--- config.mk ---
export PLATFORM = ihp-sg13g2
export DESIGN_NAME = mem_lsu
export DESIGN_NICKNAME = d
export VERILOG_FILES = /design/src/rtl/lsu_pkg.sv /design/src/rtl/lsu_format.sv /design/src/rtl/mem_lsu.sv
export SDC_FILE = /design/constraint.sdc
export NUM_CORES = 1
export LEC_CHECK = 0
export BUFFER_PORTS_ARGS = -buffer_cell sg13g2_buf_2
export CELL_PAD_IN_SITES_DETAIL_PLACEMENT = 1
export CELL_PAD_IN_SITES_GLOBAL_PLACEMENT = 1
export CORE_ASPECT_RATIO = 1.25
export CORE_MARGIN = 20
export CORE_UTILIZATION = 48
export CTS_CLUSTER_SIZE = 6
export DETAILED_ROUTE_END_ITERATION = 16
export GPL_TIMING_DRIVEN = 0
export PLACE_DENSITY_LB_ADDON = 0.1
export SETUP_SLACK_MARGIN = 0.4
export SLEW_MARGIN = 5
export SYNTH_ARGS = -nofsm -noshare
export SYNTH_HDL_FRONTEND = slang
export SYNTH_SLANG_ARGS = --single-unit
--- constraint.sdc ---
create_clock -name clk -period 2.7 [get_ports clk]
set_input_delay 0.54 -clock clk [delete_from_list [all_inputs] [get_ports clk]]
set_output_delay 0.54 -clock clk [all_outputs]
set_load 0.05 [all_outputs]
--- src/rtl/lsu_pkg.sv ---
// Shared types for the mem_lsu load/store unit.
//   size_e     : access width encoding as carried on req_size
//   state_e    : sequencing states of the unit
//   size_bytes : number of bytes touched by an access of a given size
package lsu_pkg;

  typedef enum logic [1:0] {
    SIZE_B   = 2'b00,
    SIZE_H   = 2'b01,
    SIZE_W   = 2'b10,
    SIZE_RSV = 2'b11
  } size_e;

  typedef enum logic [2:0] {
    IDLE,
    LOAD,
    RMW_RD,
    WRITE,
    RESP
  } state_e;

  // Reserved size is reported as 4 bytes; it is rejected by the error check anyway.
  function automatic logic [2:0] size_bytes(input size_e s);
    case (s)
      SIZE_B:  size_bytes = 3'd1;
      SIZE_H:  size_bytes = 3'd2;
      default: size_bytes = 3'd4;
    endcase
  endfunction

endpackage

--- src/rtl/lsu_format.sv ---
// Combinational data formatting for mem_lsu.
//   size     : access size
//   sgn      : sign-extend loads when 1
//   wdata    : store data (low bytes significant for sub-word stores)
//   mem_data : word read from RAM at the access address
//   rdata    : load result, sign/zero extended
//   merged   : RAM word with the store bytes patched in (read-modify-write)
module lsu_format
  import lsu_pkg::*;
(
  input  size_e       size,
  input  logic        sgn,
  input  logic [31:0] wdata,
  input  logic [31:0] mem_data,
  output logic [31:0] rdata,
  output logic [31:0] merged
);

  always_comb begin
    rdata  = mem_data;
    merged = wdata;
    case (size)
      SIZE_B: begin
        rdata  = {{24{sgn & mem_data[7]}}, mem_data[7:0]};
        merged = {mem_data[31:8], wdata[7:0]};
      end
      SIZE_H: begin
        rdata  = {{16{sgn & mem_data[15]}}, mem_data[15:0]};
        merged = {mem_data[31:16], wdata[15:0]};
      end
      default: begin
        rdata  = mem_data;
        merged = wdata;
      end
    endcase
  end

endmodule

--- src/rtl/mem_lsu.sv ---
// Load/store initiator between the core execute stage and the byte-addressed RAM.
// One request at a time; sub-word stores are done as read-modify-write because
// the RAM always writes four bytes. Misaligned, reserved-size and out-of-range
// accesses return resp_err without touching the RAM.
//   clk, rst                       : clock, synchronous active-high reset
//   req_valid/req_ready            : request handshake
//   req_we/size/signed/addr/wdata  : request fields
//   resp_valid/resp_ready          : response handshake
//   resp_rdata/resp_err            : response payload
//   mem_we/mem_addr/mem_wd         : RAM write port and address
//   mem_data                       : RAM combinational read of addr..addr+3
module mem_lsu
  import lsu_pkg::*;
#(
  parameter int unsigned MEM_BYTES = 1024
) (
  input  logic        clk,
  input  logic        rst,
  input  logic        req_valid,
  output logic        req_ready,
  input  logic        req_we,
  input  logic [1:0]  req_size,
  input  logic        req_signed,
  input  logic [31:0] req_addr,
  input  logic [31:0] req_wdata,
  output logic        resp_valid,
  input  logic        resp_ready,
  output logic [31:0] resp_rdata,
  output logic        resp_err,
  output logic        mem_we,
  output logic [31:0] mem_addr,
  output logic [31:0] mem_wd,
  input  logic [31:0] mem_data
);

  state_e      state_q, state_d;
  // Set for the cycle after acceptance: the unit is still in IDLE but no longer
  // ready, and decides its path from the registered request.
  logic        pend_q;
  logic        we_q, sgn_q, err_q;
  size_e       size_q;
  logic [31:0] addr_q, wdata_q, wd_q, rdata_q;
  logic [31:0] mem_addr_q, mem_wd_q;
  logic        err;
  logic [32:0] end_addr;
  logic [31:0] fmt_rdata, fmt_merged;

  lsu_format u_format (
    .size     (size_q),
    .sgn      (sgn_q),
    .wdata    (wdata_q),
    .mem_data (mem_data),
    .rdata    (fmt_rdata),
    .merged   (fmt_merged)
  );

  // 33-bit end address so an access near 2^32 cannot wrap into range.
  always_comb begin
    end_addr = {1'b0, addr_q} + {30'b0, size_bytes(size_q)};
    err = (size_q == SIZE_RSV)
       || (size_q == SIZE_H && addr_q[0])
       || (size_q == SIZE_W && addr_q[1:0] != 2'b00)
       || (end_addr > 33'(MEM_BYTES));
  end

  always_ff @(posedge clk) begin
    if (rst) state_q <= IDLE;
    else     state_q <= state_d;
  end

  always_comb begin
    state_d = state_q;
    case (state_q)
      IDLE: begin
        if (pend_q) begin
          if (err)                  state_d = RESP;
          else if (!we_q)           state_d = LOAD;
          else if (size_q == SIZE_W) state_d = WRITE;
          else                      state_d = RMW_RD;
        end
      end
      LOAD:    state_d = RESP;
      RMW_RD:  state_d = WRITE;
      WRITE:   state_d = RESP;
      RESP:    if (resp_ready) state_d = IDLE;
      default: state_d = IDLE;
    endcase
  end

  always_comb begin
    req_ready  = !rst && state_q == IDLE && !pend_q;
    resp_valid = !rst && state_q == RESP;
    mem_we     = !rst && state_q == WRITE;
    mem_addr   = mem_addr_q;
    mem_wd     = mem_wd_q;
    if (state_q == LOAD || state_q == RMW_RD || state_q == WRITE) mem_addr = addr_q;
    if (state_q == WRITE) mem_wd = wd_q;
    resp_rdata = rdata_q;
    resp_err   = err_q;
  end

  always_ff @(posedge clk) begin
    if (rst) begin
      pend_q     <= 1'b0;
      we_q       <= 1'b0;
      sgn_q      <= 1'b0;
      size_q     <= SIZE_B;
      addr_q     <= '0;
      wdata_q    <= '0;
      wd_q       <= '0;
      rdata_q    <= '0;
      err_q      <= 1'b0;
      mem_addr_q <= '0;
      mem_wd_q   <= '0;
    end else begin
      mem_addr_q <= mem_addr;
      mem_wd_q   <= mem_wd;
      case (state_q)
        IDLE: begin
          if (!pend_q) begin
            if (req_valid) begin
              pend_q  <= 1'b1;
              we_q    <= req_we;
              sgn_q   <= req_signed;
              size_q  <= size_e'(req_size);
              addr_q  <= req_addr;
              wdata_q <= req_wdata;
              rdata_q <= '0;
              err_q   <= 1'b0;
            end
          end else begin
            pend_q <= 1'b0;
            err_q  <= err;
            wd_q   <= wdata_q;
          end
        end
        LOAD:    rdata_q <= fmt_rdata;
        RMW_RD:  wd_q    <= fmt_merged;
        default: ;
      endcase
    end
  end

endmodule

==> flow_summary.ini, run 1 <==
[worst_hold_path]
hold_path_end = wd_q[4]$_SDFFE_PP0P_
worstHoldPathCells = 2
hold_class = reg -> reg
hold_start = wdata_q[4]$_SDFFE_PP0P_

[timing]
drv_slew = 0
worst_pin_slew_ns = 0.3815
timing.hold.ws_ns = 0.2966
period_share_pct = 81.07
setup_tns_ns = 0
fin_crit_ns = 2.189
fmax_mhz = 456.8
fin_skew_ns = 0.009330
setup-violations-final = 0
layout_setup_ws_ns = 0.5110
slew_headroom_pct = 84.78
rsz0062_at_grt = false
hold_viol_final = 0
drv_fanout = 0

[grt]
antenna_found_initial = 0
grt_usage_pct = 11.54
grt_pass1_vias = 8463
grt_pass1_wl_um = 66520
grt_overflow = 0
grt_max_degree = 9

[detailed_routing]
routed-via-count = 8041
dr.first_iter.drc_count = 454
wire_per_inst_um = 31.20
viasPerCell = 5.523
wl_um = 45420
antenna_left = 0
dr.pass1.iters = 4
route.detailed.drc = 0

[layout]
diodes = 0
final_common_cell = buf_2
area_delta_synth_final_pct = 34.13
final_cell_mix = buf_2, dfrbpq_1, tiehi
layout.nets = 1555
fillers = 2243
drive_gt1_share_pct = 21.02
stdcell_count = 1456

[setup_path]
cp_max_fo = 8
endpoint_kind = output pin
start_kind = primary input
crit_arrival_ns = 1.65
reg2reg_setup_slack_ns = 0.98
reg2reg_depth = 10
required_ns = 2.16
r2r-end = addr_q[29]$_SDFFE_PP0P_
timing.rr.start = state_q[0]$_SDFFE_PP0P_
critPathSlowestCell = buf_4
crit_path_cell_trace = buf_1 -> buf_8 -> buf_1 -> buf_1 -> buf_2 -> nor3_1 -> buf_4
criticalPathCategory = in -> out
crit_top_cell = buf_1
crit_path_max_incr_delay_ns = 0.19

[synth]
yosysWarningCount = 1
synth_seq_cells = 201
syn-instance-count = 939
netlist_area_um2 = 17060
yosysUniqueCellTypes = 28
syn_avg_cell_area_um2 = 18.17
ys_seq_area_share_pct = 57.72

[placement]
gp_congestion = 0.5265
post-place-ws_ns = 0.4144
place_inst = 1406
place.port_buffers = 202
dp_hpwl_um = 35770

[pwr]
vdd_drop_max_mv = 7.275
power_leakage_nw = 755.2
power_density_nw_per_um2 = 357.1

[cts]
cts.sinks = 201
insertion_delay_ns = 0.30
clk_pin_slew_worst_paths_ns = 0.02
clock_path_buffers = 3
root_buffer = buf_8
cts_htree_levels = 3
numCtsBuffers = 43
tritoncts = done
cts_hold_buf = 0

[outcome]
outcome = finished, final reports clean

[die]
pin_count = 204
core_um2 = 34930
dieArea_um2 = 52310
start_util_pct = 48.84
die_y_um = 250.8
die_w_um = 208.6
taps = 0
row_count = 55

[flow_run]
cap_violations = 0
==> timing repair <==
| item | CTS | global route |
|---|---|---|
| pin swaps | 0 | 0 |
| setup endpoints to repair | 1 | 25 |
| setup buffers | 0 | 0 |
| resized for setup | 1 | 6 |
==> worst max-delay path by stage <==
stage,from,endpoint,cells after the start
3_3_place_gp,rst,mem_we,5
5_1_grt,state_q[0]$_SDFFE_PP0P_,mem_addr[7],7
3_5_place_dp,rst,mem_we,7
2_1_floorplan,rst,req_ready,4
4_1_cts,state_q[1]$_SDFFE_PP0P_,mem_wd[29],8
6_report,rst,resp_valid,7
==> layout make-up <==
| type | count | area [µm²] | area share (%) |
|---|---|---|---|
| sequential | 201 | 9847 | 43.03 |
| multi-input combinational | 650 | 6441 | 28.15 |
| timing repair buffer | 267 | 2321 | 10.14 |
| clock buffer | 50 | 2050 | 8.960 |
| tie | 201 | 1459 | 6.375 |
| buffer | 83 | 742.1 | 3.243 |
| inverter | 4 | 21.77 | 0.09516 |
==> flip-flops by register name, summed over array words and instances (netlist names) <==
name and cells:
addr_q 32, mem_addr_q 32, mem_wd_q 32, pend_q 1, resp_err 1, resp_rdata 32
sgn_q 1, size_q 2, state_q 3, wd_q 32, wdata_q 32, we_q 1
==> synthesized netlist by cell type <==
cell type,count,area (µm²)
a21o_1,26,330.2
a21oi_1,112,1016
a221oi_1,5,72.58
and3_1,1,12.70
and4_1,1,14.52
buf_1,40,290.3
buf_2,35,317.5
buf_4,6,87.09
buf_8,2,47.17
dfrbpq_1,201,9847
inv_1,4,21.77
mux2_1,88,1597
mux2_2,1,19.96
nand2_1,184,1335
nand2b_1,5,45.36
nand3_1,38,344.7
nand3b_1,1,12.70
nand4_1,9,97.98
nor2_1,60,435.5
nor2_2,2,21.77
nor2b_1,66,598.8
nor3_1,31,281.2
nor4_1,5,54.43
nor4_2,1,21.77
o21ai_1,11,99.79
or2_1,2,18.14
or2_2,1,10.89
tiehi,1,7.258
==> cells by family after synthesis <==
| logic type | synth area share (%) |
|---|---|
| compound gates | 8.902 |
| simple gates | 19.38 |
| buf+inv | 4.478 |
| other cells | 0.04254 |
| mux | 9.477 |
| flops | 57.72 |
==> where the power goes <==
part | switching (W) | internal, W
registers | 0.0000491 | 0.00418
logic | 0.000318 | 0.000180
clock network | 0.00103 | 0.00241
total | 0.00140 | 0.00677
==> per-stage QoR <==
stage | utilization, % | power (W) | instance area, µm²
floorplan | - | 0.004528 | 18510
global placement | 58.24 | 0.004692 | 20340
global route | 65.51 | 0.008367 | 22880
CTS | 65.47 | 0.008179 | 22870
detailed placement | 59.59 | 0.004745 | 20810
finish | 65.51 | 0.008171 | 22880
==> per-layer routing <==
| layer | part of all wire, % | up-vias | routed length (µm) | global-route usage (%) |
|---|---|---|---|---|
| Metal1 | - | 4164 | - | - |
| Metal2 | 58 | 3722 | 26420 | 31.80 |
| Metal3 | 39 | 153 | 17670 | 15.77 |
| Metal4 | 2.9 | 2 | 1311 | 0.2798 |
| Metal5 | 0.035 | - | 16 | 0 |
==> critical path: cells and delay by family <==
| family | cells | cell delay [ns] |
|---|---|---|
| and+or+nand+nor | 1 | 0.18 |
| buffers and inverters | 6 | 0.92 |
Note: power is estimated with default switching activity, not from simulation.
==> run 2, diff against run 1 <==
--- a/config.mk
+++ b/config.mk
@@ -10,7 +10,7 @@
 export CELL_PAD_IN_SITES_GLOBAL_PLACEMENT = 1
 export CORE_ASPECT_RATIO = 1.25
 export CORE_MARGIN = 20
-export CORE_UTILIZATION = 48
+export CORE_UTILIZATION = 44
 export CTS_CLUSTER_SIZE = 6
 export DETAILED_ROUTE_END_ITERATION = 16
 export GPL_TIMING_DRIVEN = 0
==> constraint.sdc (replaced) <==
create_clock -name clk -period 2.3 [get_ports clk]
set_input_delay 0.46 -clock clk [delete_from_list [all_inputs] [get_ports clk]]
set_output_delay 0.46 -clock clk [all_outputs]
set_load 0.05 [all_outputs]
==> run 2 against run 1 <==
Compared with the run above: via count down 1.1%; clock power up 18%; largest power group unchanged; sequential power increased by 17%; critical endpoint is now req_ready; worst hold slack hardly changed.
==> flow_summary.ini, run 2 (synthesis results as in run 1) <==
[outcome]
outcome = finished, final reports clean

[die]
taps = 0
die_y_um = 260.1
die_w_um = 216.1
start_util_pct = 45.07
dieArea_um2 = 56220
core_um2 = 37850
pin_count = 204
row_count = 57

[placement]
place.port_buffers = 202
place_inst = 1406
gp_congestion = 0.5456
dp_hpwl_um = 35650
post-place-ws_ns = 0.1747

[timing]
fin_skew_ns = 0.007377
worst_pin_slew_ns = 0.3808
rsz0062_at_grt = true
fmax_mhz = 547.7
drv_fanout = 0
layout_setup_ws_ns = 0.4740
setup-violations-final = 0
setup_tns_ns = 0
fin_crit_ns = 1.826
drv_slew = 0
hold_viol_final = 0
period_share_pct = 79.39
slew_headroom_pct = 84.81

[setup_path]
crit_arrival_ns = 1.37
required_ns = 1.84
crit_family = buffers and inverters
criticalPathCategory = in -> out
crit_path_cell_trace = buf_2 -> buf_8 -> buf_2 -> buf_2 -> buf_2 -> nor3_1 -> buf_2
crit_buf_inv = 6
reg2reg_setup_slack_ns = 0.71
start_kind = primary input
critPathSlowestCell = buf_2
crit_path_max_incr_delay_ns = 0.18
cp_max_fo = 8
endpoint_kind = output pin
crit_top_cell = buf_2

[detailed_routing]
metal4_length_um = 1119
antenna_left = 0
drt-metal2-wl_um = 25720
wire_per_inst_um = 30.30
route.detailed.drc = 0
viasPerCell = 5.409
wl_metal3_um = 17730
wl_um = 44570
dr.pass1.iters = 6
dr.first_iter.drc_count = 406
routed-via-count = 7956

[pwr]
vdd_drop_max_mv = 14.44
power_leakage_nw = 917.1
power_density_nw_per_um2 = 406.4

[layout]
final_cell_mix = tiehi, dfrbpq_1, buf_2
diodes = 0
stdcell_count = 1471
fillers = 2402
final_util_pct = 62.40
drive_gt1_share_pct = 21.75
final_common_cell = tiehi
multi_input_area_um2 = 6461
area_delta_synth_final_pct = 38.45
register_area_um2 = 9849
layout.nets = 1570

[grt]
grt_overflow = 0
grt_pass1_vias = 8631
grt_pass1_wl_um = 65740
grt_max_degree = 9
antenna_found_initial = 0
grt_usage_pct = 10.37

[cts]
root_buffer = buf_8
numCtsBuffers = 43
clk_pin_slew_worst_paths_ns = 0.02
cts_htree_levels = 3
clock_path_buffers = 3
tritoncts = done
insertion_delay_ns = 0.30
cts.sinks = 201

[flow_run]
cap_violations = 0

[worst_hold_path]
hold_class = reg -> reg
==> run 2: cell count changes in the layout (fill, tap and decap cells not counted), sizes merged <==
cell | before | now
buf | 400 | 415
==> run 2: tightest hold or removal path: cells and delay by family, from the launching register on <==
family           cells  cell delay (ns)
flip-flops           1             0.17
AO/OA/AOI/OAI        1             0.05
AND/OR/NAND/NOR      1             0.03
==> run 2: where the power goes <==
part	internal (W)	switching [W]	total [W]
Clock	0.00283	0.00122	0.00405
Sequential	0.00491	0.0000580	0.00497
Combinational	0.000215	0.000365	0.000580
==> run 2: final timing paths <==
path,startpoint,end,depth (start not counted)
setup reg to reg,pend_q$_SDFFE_PP0P_,addr_q[11]$_SDFFE_PP0P_,10
setup / recovery,rst,req_ready,7
hold / removal,wdata_q[14]$_SDFFE_PP0P_,wdata_q[14]$_SDFFE_PP0P_,2
hold reg to reg,wdata_q[14]$_SDFFE_PP0P_,wdata_q[14]$_SDFFE_PP0P_,2
==> run 2: what timing repair did <==
action,CTS,global route
setup buffers,6,9
resized for setup,65,43
endpoints found under the setup margin,56,53
cloned,0,0
pin swaps,1,2
hold buffers,0,0
==> run 2: final cells by class <==
cell class / instances / share of cell area, %
inverters: 4 / 0.09219
flip-flops and latches: 201 / 41.70
tie cells: 201 / 6.177
repair buffers: 282 / 12.71
multi-input cells: 650 / 27.36
clock buffers: 50 / 8.681
plain buffers: 83 / 3.288
==> run 2: per-layer routing <==
metal / track usage [%] / share of wire [%] / vias up
Metal5: 0 / 0 / -
Metal3: 14.58 / 40 / 97
Metal2: 28.11 / 58 / 3673
Metal1: - / - / 4186
Metal4: 0.3971 / 2.5 / 0
==> run 2: stage by stage <==
stage	instance area [µm²]	hold slack [ns]	total power, W
finish	23620	0.2964	0.009598
floorplan	18510	0.2732	0.005316
detailed placement	20810	0.2862	0.005571
global route	23620	0.3008	0.009832
global placement	20340	0.2822	0.005513
CTS	23260	0.2891	0.009624
